File: config.mk
export PLATFORM = asap7
export DESIGN_NAME = gpio_port_bank
export DESIGN_NICKNAME = d
export VERILOG_FILES = /design/src/rtl/gpio_port_bank_pkg.sv /design/src/rtl/gpio_port_channel.sv /design/src/rtl/gpio_port_bank.sv
export SDC_FILE = /design/constraint.sdc
export NUM_CORES = 1
export LEC_CHECK = 0
export BUFFER_PORTS_ARGS = -buffer_cell BUFx2_ASAP7_75t_R
export CORE_UTILIZATION = 43
export CORNER = BC
export CTS_CLUSTER_DIAMETER = 10
export DETAILED_ROUTE_END_ITERATION = 6
export PLACE_DENSITY_LB_ADDON = 0.12
export SYNTH_ARGS = -nofsm -noshare
export SYNTH_HDL_FRONTEND = slang
export SYNTH_SLANG_ARGS = --single-unit
File: constraint.sdc
# times in ps, capacitances in fF
create_clock -name clk -period 220 [get_ports clk]
set_input_delay 22 -clock clk [delete_from_list [all_inputs] [get_ports clk]]
set_output_delay 22 -clock clk [all_outputs]
set_load 10 [all_outputs]
File: src/rtl/gpio_port_bank_pkg.sv
// Shared definitions for the GPIO port bank.
// Holds the register codes used on addr_bus nibbles and the default bus width.
package gpio_port_bank_pkg;

  localparam int unsigned GPIO_DEFAULT_DATA_WIDTH = 8;

  // Register codes: addr_bus[7:4] selects the read register,
  // addr_bus[3:0] selects the write register. REG_NONE means no access.
  typedef enum logic [3:0] {
    REG_NONE = 4'h0,
    REG_SEL  = 4'h8,
    REG_DAT  = 4'h9,
    REG_DIR  = 4'hA,
    REG_IEN  = 4'hB,
    REG_IFL  = 4'hC
  } reg_code_e;

endpackage

File: src/rtl/gpio_port_channel.sv
// One GPIO port: input synchroniser, output latch, direction register and,
// when GPIO_EDGE_IRQ_EN is defined, previous-sample register, interrupt
// enable and interrupt flag storage.
// Ports:
//   clk, rst_n          clock, synchronous active-low reset
//   pin_in              asynchronous pad inputs of this port
//   wdata               bus write data
//   wr_dat/dir/ien/ifl  write strobes for this port's registers
//   latch, dir          output latch and per-bit output enable
//   rd_dat              merged read value (latch where driving, sync input otherwise)
//   rd_ien, rd_ifl      enable/flag read values (0 when the feature is absent)
//   irq_term            |(IFL & IEN) of this port (0 when the feature is absent)
module gpio_port_channel #(
  parameter int unsigned DATA_WIDTH  = 8,
  parameter int unsigned SYNC_STAGES = 2
) (
  input  logic                  clk,
  input  logic                  rst_n,
  input  logic [DATA_WIDTH-1:0] pin_in,
  input  logic [DATA_WIDTH-1:0] wdata,
  input  logic                  wr_dat,
  input  logic                  wr_dir,
  input  logic                  wr_ien,
  input  logic                  wr_ifl,
  output logic [DATA_WIDTH-1:0] latch,
  output logic [DATA_WIDTH-1:0] dir,
  output logic [DATA_WIDTH-1:0] rd_dat,
  output logic [DATA_WIDTH-1:0] rd_ien,
  output logic [DATA_WIDTH-1:0] rd_ifl,
  output logic                  irq_term
);

  logic [DATA_WIDTH-1:0] sync_q [SYNC_STAGES];
  logic [DATA_WIDTH-1:0] sync_last;

  assign sync_last = sync_q[SYNC_STAGES-1];

  always_ff @(posedge clk) begin
    if (!rst_n) begin
      for (int unsigned i = 0; i < SYNC_STAGES; i++) sync_q[i] <= '0;
    end else begin
      sync_q[0] <= pin_in;
      for (int unsigned i = 1; i < SYNC_STAGES; i++) sync_q[i] <= sync_q[i-1];
    end
  end

  always_ff @(posedge clk) begin
    if (!rst_n) begin
      latch <= '0;
      dir   <= '0;
    end else begin
      if (wr_dat) latch <= wdata;
      if (wr_dir) dir   <= wdata;
    end
  end

  assign rd_dat = (dir & latch) | (~dir & sync_last);

`ifdef GPIO_EDGE_IRQ_EN
  logic [DATA_WIDTH-1:0] prev_q;
  logic [DATA_WIDTH-1:0] ien_q;
  logic [DATA_WIDTH-1:0] ifl_q;
  logic [DATA_WIDTH-1:0] rise;
  logic [DATA_WIDTH-1:0] clr_mask;

  assign rise     = sync_last & ~prev_q;
  assign clr_mask = wr_ifl ? wdata : '0;

  always_ff @(posedge clk) begin
    if (!rst_n) begin
      prev_q <= '0;
      ien_q  <= '0;
      ifl_q  <= '0;
    end else begin
      prev_q <= sync_last;
      if (wr_ien) ien_q <= wdata;
      // Clear is applied before set so a coincident edge keeps its flag.
      ifl_q <= (ifl_q & ~clr_mask) | (rise & ien_q);
    end
  end

  assign rd_ien   = ien_q;
  assign rd_ifl   = ifl_q;
  assign irq_term = |(ifl_q & ien_q);
`else
  logic unused_wr;
  assign unused_wr = wr_ien ^ wr_ifl;
  assign rd_ien    = '0;
  assign rd_ifl    = '0;
  assign irq_term  = 1'b0;
`endif

endmodule

File: src/rtl/gpio_port_bank.sv
// Memory-mapped bank of NPORT bidirectional GPIO ports with indirect access:
// write SEL to pick a port, then access its DAT/DIR/IEN/IFL registers.
// Optional rising-edge interrupts are built when GPIO_EDGE_IRQ_EN is defined;
// otherwise IEN/IFL read 0, ignore writes and irq is tied 0.
// Ports:
//   clk, rst_n     clock, synchronous active-low reset
//   addr_bus       [7:4] read-register code, [3:0] write-register code
//   data_bus_in    write data
//   data_bus_out   combinational read data for addr_bus[7:4]
//   pin_in         asynchronous pad inputs, port p at [p*DATA_WIDTH +: DATA_WIDTH]
//   pin_out        output latches
//   pin_oe         per-bit output enable (1 = drive)
//   irq            registered OR of all enabled pending flags
module gpio_port_bank
  import gpio_port_bank_pkg::*;
#(
  parameter int unsigned DATA_WIDTH  = GPIO_DEFAULT_DATA_WIDTH,
  parameter int unsigned NPORT       = 4,
  parameter int unsigned SYNC_STAGES = 2
) (
  input  logic                        clk,
  input  logic                        rst_n,
  input  logic [DATA_WIDTH-1:0]       addr_bus,
  input  logic [DATA_WIDTH-1:0]       data_bus_in,
  output logic [DATA_WIDTH-1:0]       data_bus_out,
  input  logic [NPORT*DATA_WIDTH-1:0] pin_in,
  output logic [NPORT*DATA_WIDTH-1:0] pin_out,
  output logic [NPORT*DATA_WIDTH-1:0] pin_oe,
  output logic                        irq
);

  logic [3:0]            wr_code;
  logic [3:0]            rd_code;
  logic [DATA_WIDTH-1:0] sel_q;

  logic [DATA_WIDTH-1:0] dat_rd [NPORT];
  logic [DATA_WIDTH-1:0] dir_rd [NPORT];
  logic [DATA_WIDTH-1:0] ien_rd [NPORT];
  logic [DATA_WIDTH-1:0] ifl_rd [NPORT];
  logic [NPORT-1:0]      irq_terms;

  assign wr_code = addr_bus[3:0];
  assign rd_code = addr_bus[7:4];

  always_ff @(posedge clk) begin
    if (!rst_n)               sel_q <= '0;
    else if (wr_code == REG_SEL) sel_q <= data_bus_in;
  end

  for (genvar p = 0; p < NPORT; p++) begin : g_port
    logic hit;
    assign hit = (sel_q == DATA_WIDTH'(p));

    gpio_port_channel #(
      .DATA_WIDTH  (DATA_WIDTH),
      .SYNC_STAGES (SYNC_STAGES)
    ) u_channel (
      .clk      (clk),
      .rst_n    (rst_n),
      .pin_in   (pin_in[p*DATA_WIDTH +: DATA_WIDTH]),
      .wdata    (data_bus_in),
      .wr_dat   (hit && (wr_code == REG_DAT)),
      .wr_dir   (hit && (wr_code == REG_DIR)),
      .wr_ien   (hit && (wr_code == REG_IEN)),
      .wr_ifl   (hit && (wr_code == REG_IFL)),
      .latch    (pin_out[p*DATA_WIDTH +: DATA_WIDTH]),
      .dir      (pin_oe[p*DATA_WIDTH +: DATA_WIDTH]),
      .rd_dat   (dat_rd[p]),
      .rd_ien   (ien_rd[p]),
      .rd_ifl   (ifl_rd[p]),
      .irq_term (irq_terms[p])
    );

    assign dir_rd[p] = pin_oe[p*DATA_WIDTH +: DATA_WIDTH];
  end

  // An out-of-range SEL matches no port, so the per-port values stay 0.
  always_comb begin
    logic [DATA_WIDTH-1:0] sel_dat;
    logic [DATA_WIDTH-1:0] sel_dir;
    logic [DATA_WIDTH-1:0] sel_ien;
    logic [DATA_WIDTH-1:0] sel_ifl;
    sel_dat = '0;
    sel_dir = '0;
    sel_ien = '0;
    sel_ifl = '0;
    for (int unsigned p = 0; p < NPORT; p++) begin
      if (sel_q == DATA_WIDTH'(p)) begin
        sel_dat = dat_rd[p];
        sel_dir = dir_rd[p];
        sel_ien = ien_rd[p];
        sel_ifl = ifl_rd[p];
      end
    end
    data_bus_out = '0;
    case (rd_code)
      REG_SEL: data_bus_out = sel_q;
      REG_DAT: data_bus_out = sel_dat;
      REG_DIR: data_bus_out = sel_dir;
      REG_IEN: data_bus_out = sel_ien;
      REG_IFL: data_bus_out = sel_ifl;
      default: data_bus_out = '0;
    endcase
  end

`ifdef GPIO_EDGE_IRQ_EN
  always_ff @(posedge clk) begin
    if (!rst_n) irq <= 1'b0;
    else        irq <= |irq_terms;
  end
`else
  logic unused_irq_terms;
  assign unused_irq_terms = |irq_terms;
  assign irq = 1'b0;
`endif

endmodule

======== Word level (Yosys, flattened, before mapping) ========
Memory sizes are Yosys's and may differ from the RTL's.
Cells that the tools add are included.
cells by class
  multiplexer cells ....................... 19
  equal/unequal tests ..................... 9
  bitwise operators ....................... 24
  reductions and logical operators ........ 9
operators with widths
  kind                number
  $mux 8              16
  $and 8x8->8         8
  $not 8->8           4
  $or 8x8->8          4
  $eq 4x4->1 const B  6
  $pmux 8 s3          1
  $eq 8x2->1 const B  2
  $eq 8x1->1 const B  1
  $logic_and 1x1->1   8
  $logic_not 8->1     1
  $or 1x1->1          8
  $mux 1              2
word-level totals
  register bits ........................... 72
  memories ................................ 4
  bits in writable memories ............... 64
  output and inout bits ................... 73
memories
  memory                      words  bits a word  read ports  clocked after Yosys merged registers in  write ports  line                     source
  g_port[0].u_channel.sync_q  2      8            2           0                                        2            gpio_port_channel.sv:33  logic [DATA_WIDTH-1:0] sync_q [SYNC_STAGES];
  g_port[1].u_channel.sync_q  2      8            2           0                                        2            gpio_port_channel.sv:33
  g_port[2].u_channel.sync_q  2      8            2           0                                        2            gpio_port_channel.sv:33
  g_port[3].u_channel.sync_q  2      8            2           0                                        2            gpio_port_channel.sv:33

======== Depth between registers and ports, before layout ========
Gate-level depths: netlist of run 1.
  word-level depth ........................ 8
  mapped depth ............................ 7
  gate-level depth less buffers ........... 5

======== Cells and area by module ========
A second synthesis of run 1 with hierarchy kept.
unflattened totals
  cell total of the unflattened synthesis .. 879
  area total of the unflattened synthesis .. 106.026 um^2
modules (own cells, without submodules)
  module             sequential area each (um^2)  cells an instance  instances  area each (um^2)
  gpio_port_channel  9.331                        159                4          19.989
  gpio_port_bank     2.333                        243                1          26.069

======== Worst setup path before layout of run 1 ========
No wires, ideal clock.
  path kind ............................... register to output
  from .................................... register sel_q[1]
  to ...................................... output data_bus_out[6]
  path buffers ............................ 0
  path slack .............................. -1.2 ps
  cell stages (with the launch flop) ...... 6
  arrival ................................. 199.2 ps
  cells stage by stage .................... DFFHQNx1 > INVx1 > AND5x2 > NAND2x1 > OA211x2 > OR4x1
on the way
  word-level cells in the longest chain between the ends .. 6
  elaborated cells on any way between the ends .. 13
  classes of those cells .................. eq/ne (3); mux (9); reduce/logical (1)
ends and longest elaborated chain
  element                   line                  source
  start: declaration        gpio_port_bank.sv:34  logic [DATA_WIDTH-1:0] sel_q;
  start signal: assignment  gpio_port_bank.sv:47  else if (wr_code == REG_SEL) sel_q <= data_bus_in;
  $logic_not 8->1           gpio_port_bank.sv:88  if (sel_q == DATA_WIDTH'(p)) begin
  $mux 8 (4 in series)      gpio_port_bank.sv:88
  $pmux 8 s3 (*)            gpio_port_bank.sv:96  case (rd_code)
  end: declaration          gpio_port_bank.sv:25  output logic [DATA_WIDTH-1:0] data_bus_out,
Every way passes the cells marked *; elsewhere a longest branch is shown, timed or not.

======== Worst setup path after layout of run 1 ========
  from .................................... register sel_q[3]
  to ...................................... output data_bus_out[4]
The elaborated chain is that of the path after synthesis.

==> results of run 1 <==
==> kinds of logic after synthesis <==
| logic type | after synthesis | synth area share |
|---|---|---|
| other | 1 | 0.000504 |
| DFF | 136 | 0.457 |
| AOI/OAI and AO/OA | 214 | 0.268 |
| buffers and inverters | 148 | 0.0952 |
| and+or+nand+nor | 166 | 0.180 |
==> synthesized netlist by cell type (4+ instances only) <==
| library cell | n |
|---|---|
| BUFx2 | 34 |
| DFFHQNx1 | 136 |
| INVx1 | 107 |
| AO21x1 | 79 |
| OA21x2 | 26 |
| OR3x1 | 11 |
| OAI21x1 | 8 |
| AO32x1 | 9 |
| OAI22x1 | 4 |
| AND4x1 | 7 |
| NOR2x1 | 5 |
| AO211x2 | 7 |
| AND2x2 | 76 |
| OA211x2 | 80 |
| NAND2x1 | 54 |
==> per-stage QoR <==
stage,total power [W],utilization
floorplan,0.00116,-
global placement,0.00122,0.493
detailed placement,0.00122,0.493
CTS,0.00223,0.565
global route,0.00228,0.566
finish,0.00223,0.566
==> area by class of cell <==
| class | instances | area (µm²) | share of cell area |
|---|---|---|---|
| sequential | 136 | 39.7 | 0.353 |
| multi-input combinational | 381 | 39.2 | 0.348 |
| timing repair buffer | 262 | 20.5 | 0.183 |
| inverter | 107 | 4.69 | 0.0418 |
| clock buffer | 24 | 4.56 | 0.0406 |
| tap | 104 | 3.03 | 0.0270 |
| clock inverter | 8 | 0.700 | 0.00623 |
| tie | 1 | 0.0437 | 0.000389 |
==> power by group through the flow <==
stage | clock network, W | registers [W] | logic, W
after floorplan | 0 | 0.000999 | 0.000163
after global placement | 0 | 0.000999 | 0.000217
after detailed placement | 0 | 0.000999 | 0.000219
after CTS | 0.000996 | 0.000972 | 0.000266
after global routing | 0.00103 | 0.000972 | 0.000279
final | 0.000989 | 0.000972 | 0.000269
==> sequential cells by signal, summed over array words and instances (netlist names) <==
signal	cells
g_port.u_channel.latch	32
g_port.u_channel.sync_q	64
sel_q	8
g_port.u_channel.dir	32
==> metal layers <==
layer / track usage / wire length, µm / vias up
M5: 0.0365 / 92 / 2
M6: 0 / 0 / 2
M4: 0.0338 / 233 / 97
M2: 0.238 / 847 / 3683
M7: 0.00282 / 6 / -
M3: 0.198 / 1020 / 447
M1: - / - / 2715
==> what timing repair did <==
action | in CTS | in global routing
hold buffers | 104 | 0
setup buffers | 5 | 2
hold endpoints to repair | 104 | 0
resized for setup | 29 | 1
endpoints found under the setup margin | 8 | 8
cloned | 1 | 0
pin swaps | 17 | 2
==> worst max-delay path: cells and delay by family (launching register included) <==
| family | cells | cell delay, ps |
|---|---|---|
| DFF | 1 | 39 |
| and+or+nand+nor | 2 | 55 |
| AOI/OAI and AO/OA | 3 | 52 |
| buffers and inverters | 3 | 45 |
==> path summary, 6_finish.rpt <==
path / cells past startpoint / to / from / slack (ps)
hold / removal: 3 / g_port[0].u_channel.sync_q[0][12]$_SDFF_PN0_ / rst_n / 2
setup reg to reg: 7 / g_port[2].u_channel.dir[5]$_SDFFE_PN0P_ / sel_q[3]$_SDFFE_PN0P_ / 9
setup / recovery: 8 / data_bus_out[4] / sel_q[3]$_SDFFE_PN0P_ / -56
hold reg to reg: 2 / g_port[0].u_channel.sync_q[0][12]$_SDFF_PN0_ / g_port[0].u_channel.sync_q[0][4]$_SDFF_PN0_ / 38
==> results.sh, run 1 <==
export IMPL_status="finished, violations left"
export IMPL_violations="negative setup slack"
export IMPL_cts_buffer_depth=2
export IMPL_slew_viol_final=0
export IMPL_place_hpwl_mm=1.57
export IMPL_layout_common_cells="219 x BUFx2, 135 x DFFHQNx1, 106 x INVx1, 80 x OA211x2, 79 x AO21x1"
export IMPL_placed_area_um2=97.9
export IMPL_dieArea_um2=263
export IMPL_setup_viol=8
export IMPL_cts_root_buffer="BUFx4"
export IMPL_ios=123
export IMPL_fin_setup_tns_ps=-442
export IMPL_ys_ff_latch=136
export IMPL_fin_area_um2=112
export IMPL_netSwitchingFraction=0.242
export IMPL_syn_cell_area_um2=86.8
export IMPL_synth_cell_types=28
export IMPL_clock_sinks=136
export IMPL_required_ps=198
export IMPL_routed_wl_mm=2.20
export IMPL_synth_ff_type="DFFHQNx1"
export IMPL_synth_top_area_frac=0.457
export IMPL_fmax_ghz=3.62
export IMPL_grt_pass1_vias=6600
export IMPL_hold_violations=0
export IMPL_synth_nets=715
export IMPL_tightestPinTransition_ps=144
export IMPL_yosysTopAreaCell="DFFHQNx1"
export IMPL_worst_setup_path_start_kind="flip-flop"
export IMPL_comb_power_share=0.121
export IMPL_grt_start_max_net_pins=89
export IMPL_max_stage_delay_ps=39
export IMPL_vias=6946
export IMPL_period_share=1.26
export IMPL_p_sw_w=0.000540
export IMPL_antenna_diode_count=0
export IMPL_cts_tree="built"
export IMPL_syn_instance_count=665
export IMPL_cpMostUsedCell="BUFx6f"
export IMPL_p_per_area_nw_per_um2=19800
export IMPL_cpMaxStageDelayCell="DFFHQNx1"
export IMPL_synthToLayoutAreaGrowth_pct=29.4
export IMPL_synthTopCellsByArea="DFFHQNx1 46%, OA211x2 11%, AO21x1 8.0%"
export IMPL_fillers=1093
export IMPL_p_int_w=0.00169
export IMPL_avgViaCountPerCell=6.79
export IMPL_grt_first_pass_wirelength_mm=3.37
export IMPL_drv_cap=0
export IMPL_fin_cells=1023
export IMPL_fin_hold_ws_ps=2.27
export IMPL_wire_per_inst_um=2.15
export IMPL_leakage_nw=79.1
export IMPL_gp_congestion=0.607
export IMPL_mostFrequentLayoutCell="BUFx2"
export IMPL_crit_fanout=6
export IMPL_post_place_ws_ps=-11.3
export IMPL_clkTransAtPathRegs_ps=13
export IMPL_dr_pass1_iters=4
export IMPL_ys_async_sr_fraction=0
export IMPL_min_path_type="input pin to flip-flop"
export IMPL_dp_cells=879
export IMPL_rows=52
export IMPL_drive_above_1_share=0.538
export IMPL_synth_seq_area_share=0.457
export IMPL_relSlewSlack=0.551
export IMPL_critical_path_class="flip-flop to output pin"
export IMPL_rsz0062_at_grt="yes"
export IMPL_ir_drop_v=0.00710
export IMPL_cp_end_kind="output pin"
export IMPL_htreeDepth=4
export IMPL_die_h_um=16.2
export IMPL_fp_coreArea_um2=199
export IMPL_avgSynthCellArea_um2=0.131
export IMPL_overflow=0
export IMPL_die_w_um=16.2
export IMPL_drtIter0Drc=214
export IMPL_grtUsageTotal=0.104
export IMPL_fin_nets=956
export IMPL_period_needed_ps=276
export IMPL_crit_chain="AND4x2, BUFx6f, AND3x4, BUFx3, AO32x1, AO21x1, AO211x2, BUFx6f"
export IMPL_clk_latency_ps=63
export IMPL_timing_final_ws_setup_ps=-56.4
export IMPL_cts_buffers=17
export IMPL_seq_power_share=0.436
export IMPL_drc=0
export IMPL_antenna_left=0
export IMPL_yosys_warnings=1
export IMPL_initial_core_util=0.437
export IMPL_finClkSkew_ps=3.59
export IMPL_clkPwrFrac=0.444
export IMPL_io_buffer_count=121
export IMPL_arrival_ps=254
Note: power is estimated with default switching activity, not from simulation.
==> inputs of run 2 (changes only) <==
--- a/config.mk
+++ b/config.mk
@@ -5,6 +5,7 @@
 export SDC_FILE = /design/constraint.sdc
 export NUM_CORES = 1
 export LEC_CHECK = 0
+export ABC_AREA = 1
 export BUFFER_PORTS_ARGS = -buffer_cell BUFx2_ASAP7_75t_R
 export CORE_UTILIZATION = 43
 export CORNER = BC
==> run 2 against run 1 <==
  * The flow still finishes with violations (negative setup slack)
  * Via count decreased by 0.69%
  * Largest cell class is now multi-input gates
  * Die area increased by 5.8%
  * Synthesized area increased by 6.6%
  * Worst setup slack improved by 11 ps
  * Critical path depth increased by 1
  * Register-to-register slack got worse by 9 ps
  * Global-route usage decreased by 1.0 points
  * Critical endpoint is now data_bus_out[3]
  * Sequential power about the same
==> results.sh, run 2 <==
export IMPL_fin_area_um2=126
export IMPL_yosys_top_cells_count="136 x DFFHQNx1, 88 x INVx1, 84 x NOR2x1"
export IMPL_p_sw_w=0.000617
export IMPL_die_h_um=16.7
export IMPL_drc=0
export IMPL_synth_seq_area_share=0.429
export IMPL_period_needed_ps=266
export IMPL_synthTopCellsByArea="DFFHQNx1 43%, AOI21x1 10%, NOR2x1 7.9%"
export IMPL_cts_tree="built"
export IMPL_fin_cells=1090
export IMPL_p_int_w=0.00191
export IMPL_drive_above_1_share=0.491
export IMPL_ir_drop_v=0.00846
export IMPL_fp_coreArea_um2=213
export IMPL_min_path_type="input pin to flip-flop"
export IMPL_ys_ff_latch=136
export IMPL_clkPwrFrac=0.487
export IMPL_fmax_ghz=3.77
export IMPL_fin_nets=1019
export IMPL_grt_pass1_vias=6521
export IMPL_leakage_nw=85.6
export IMPL_required_ps=198
export IMPL_cts_root_buffer="BUFx4"
export IMPL_grtUsageTotal=0.0936
export IMPL_syn_cell_area_um2=92.5
export IMPL_antenna_left=0
export IMPL_whs_path_depth=5
export IMPL_grt_first_pass_wirelength_mm=3.27
export IMPL_placed_area_um2=105
export IMPL_ys_async_sr_fraction=0
export IMPL_synthToLayoutAreaGrowth_pct=36.1
export IMPL_synth_nets=739
export IMPL_hold_path_startpoint="data_bus_in[5]"
export IMPL_slew_viol_final=0
export IMPL_cts_buffer_depth=2
export IMPL_violations="negative setup slack"
export IMPL_setup_viol=8
export IMPL_io_buffer_count=121
export IMPL_ios=123
export IMPL_clock_sinks=136
export IMPL_wire_per_inst_um=1.94
export IMPL_drtIter0Drc=62
export IMPL_crit_fanout=6
export IMPL_netSwitchingFraction=0.244
export IMPL_routed_wl_mm=2.11
export IMPL_avgSynthCellArea_um2=0.134
export IMPL_clkTransAtPathRegs_ps=13
export IMPL_place_hpwl_mm=1.50
export IMPL_period_share=1.21
export IMPL_dieArea_um2=278
export IMPL_seq_power_share=0.384
export IMPL_worst_setup_path_start_kind="flip-flop"
export IMPL_die_w_um=16.7
export IMPL_timing_final_ws_setup_ps=-45.5
export IMPL_largest_reg_flops=64
export IMPL_dp_cells=907
export IMPL_rsz0062_at_grt="yes"
export IMPL_ff2ff_path_depth=11
export IMPL_yosysTopAreaCell="DFFHQNx1"
export IMPL_syn_instance_count=689
export IMPL_antenna_diode_count=0
export IMPL_post_place_ws_ps=0.352
export IMPL_cts_buffers=17
export IMPL_reg2reg_setup_slack_ps=0.2
export IMPL_avgViaCountPerCell=6.33
export IMPL_clk_latency_ps=62
export IMPL_rows=54
export IMPL_layout_common_cells="228 x BUFx2, 135 x DFFHQNx1, 86 x INVx1, 83 x NOR2x1, 80 x AOI21x1"
export IMPL_overflow=0
export IMPL_r2r_start="sel_q[5]$_SDFFE_PN0P_"
export IMPL_synth_top_area_frac=0.429
export IMPL_gp_congestion=0.547
export IMPL_grt_start_max_net_pins=57
export IMPL_vias=6898
export IMPL_htreeDepth=4
export IMPL_largest_register="g_port.u_channel.sync_q"
export IMPL_comb_power_share=0.129
export IMPL_arrival_ps=244
export IMPL_reg_top3="g_port.u_channel.sync_q x64, g_port.u_channel.dir x32, g_port.u_channel.latch x32"
export IMPL_hold_violations=0
export IMPL_yosys_warnings=1
export IMPL_status="finished, violations left"
export IMPL_critical_path_class="flip-flop to output pin"
export IMPL_postLayoutCoreUtil=0.590
export IMPL_synth_cell_types=25
export IMPL_cp_end_kind="output pin"
export IMPL_initial_core_util=0.434
export IMPL_reg2reg_to="g_port[3].u_channel.latch[6]$_SDFFE_PN0P_"
export IMPL_synth_ff_type="DFFHQNx1"
export IMPL_mostFrequentLayoutCell="BUFx2"
export IMPL_finClkSkew_ps=3.68
export IMPL_relSlewSlack=0.590
export IMPL_synth_most_common_cell="DFFHQNx1"
export IMPL_tightestPinTransition_ps=131
export IMPL_p_per_area_nw_per_um2=20100
export IMPL_drv_cap=0
export IMPL_whs_endpoint="g_port[3].u_channel.latch[5]$_SDFFE_PN0P_"
export IMPL_dr_pass1_iters=4
run 2: cell types whose count changed after synthesis, moves of 9 or more:
cell	delta
INVx1	-19
AND2x2	-36
NAND3x1	+24
OA211x2	-72
OA21x2	+46
AO21x1	-71
BUFx2	-11
NOR2x1	+79
OAI21x1	+28
AOI21x1	+80
OR3x1	-11
AO32x1	-9
run 2: how the worst max path moves through the flow:
stage | from | to | slack [ps] | cells past startpoint
floorplan | sel_q[0]$_SDFFE_PN0P_ | g_port[1].u_channel.dir[7]$_SDFFE_PN0P_ | -0.9 | 8
global placement | addr_bus[4] | data_bus_out[2] | 1 | 8
detailed placement | addr_bus[4] | data_bus_out[5] | 0.4 | 8
CTS | sel_q[6]$_SDFFE_PN0P_ | data_bus_out[7] | -44 | 9
global route | sel_q[5]$_SDFFE_PN0P_ | data_bus_out[5] | -53 | 9
finish | sel_q[5]$_SDFFE_PN0P_ | data_bus_out[3] | -46 | 9
run 2: repair_timing:
item | 4_1_cts | 5_1_grt
gates cloned | 5 | 3
hold endpoints to repair | 52 | 0
setup buffers | 13 | 17
hold buffers | 113 | 0
setup endpoints to repair | 8 | 31
pin swaps | 16 | 17
resized for setup | 45 | 7
run 2: kinds of logic after synthesis:
family          Yosys count  share of synthesized area
flops                   136                      0.429
simple gates            220                      0.245
compound gates          208                      0.250
other cells               1                   0.000473
buf+inv                 124                     0.0763
run 2: cell type report:
class                      instances  area [µm²]
fill                            1095        87.4
tap                              108        3.15
multi-input combinational        431        47.8
clock inverter                     7       0.875
tie                                1      0.0437
timing repair buffer             290        24.2
clock buffer                      25        6.02
sequential                       136        39.7
inverter                          92        4.17
run 2: routing by layer:
| layer | up-vias | wire (µm) | GRT usage |
|---|---|---|---|
| M7 | - | 0 | 0 |
| M6 | 0 | 0 | 0 |
| M5 | 0 | 61 | 0.0245 |
| M4 | 75 | 170 | 0.0338 |
| M3 | 338 | 1010 | 0.183 |
| M2 | 3723 | 872 | 0.216 |
| M1 | 2762 | - | - |
run 2: critical path, cell delays in order, from the launching register on:
cell      delay (ps)
DFFHQNx1          40
NAND2x1           17
NOR2x2            16
BUFx6f            21
NAND3x2           13
BUFx6f            17
OAI21x1           12
AOI21x1           17
NAND2x2            8
BUFx6f            16
run 2: power by group through the flow:
stage / logic (W) / clock network, W / registers [W]
2_1_floorplan: 0.000186 / 0 / 0.000997
3_3_place_gp: 0.000241 / 0 / 0.000998
3_5_place_dp: 0.000243 / 0 / 0.000998
4_1_cts: 0.000317 / 0.00124 / 0.000970
5_1_grt: 0.000339 / 0.00127 / 0.000970
6_report: 0.000327 / 0.00123 / 0.000970
run 2: stage by stage:
step	total power [W]	setup TNS, ps	hold slack [ps]
finish	0.00253	-352	1.04
global route	0.00258	-492	0.445
CTS	0.00252	-383	0.216
detailed placement	0.00124	0	33.0
global placement	0.00124	0	32.8
floorplan	0.00118	-4.34	24.2
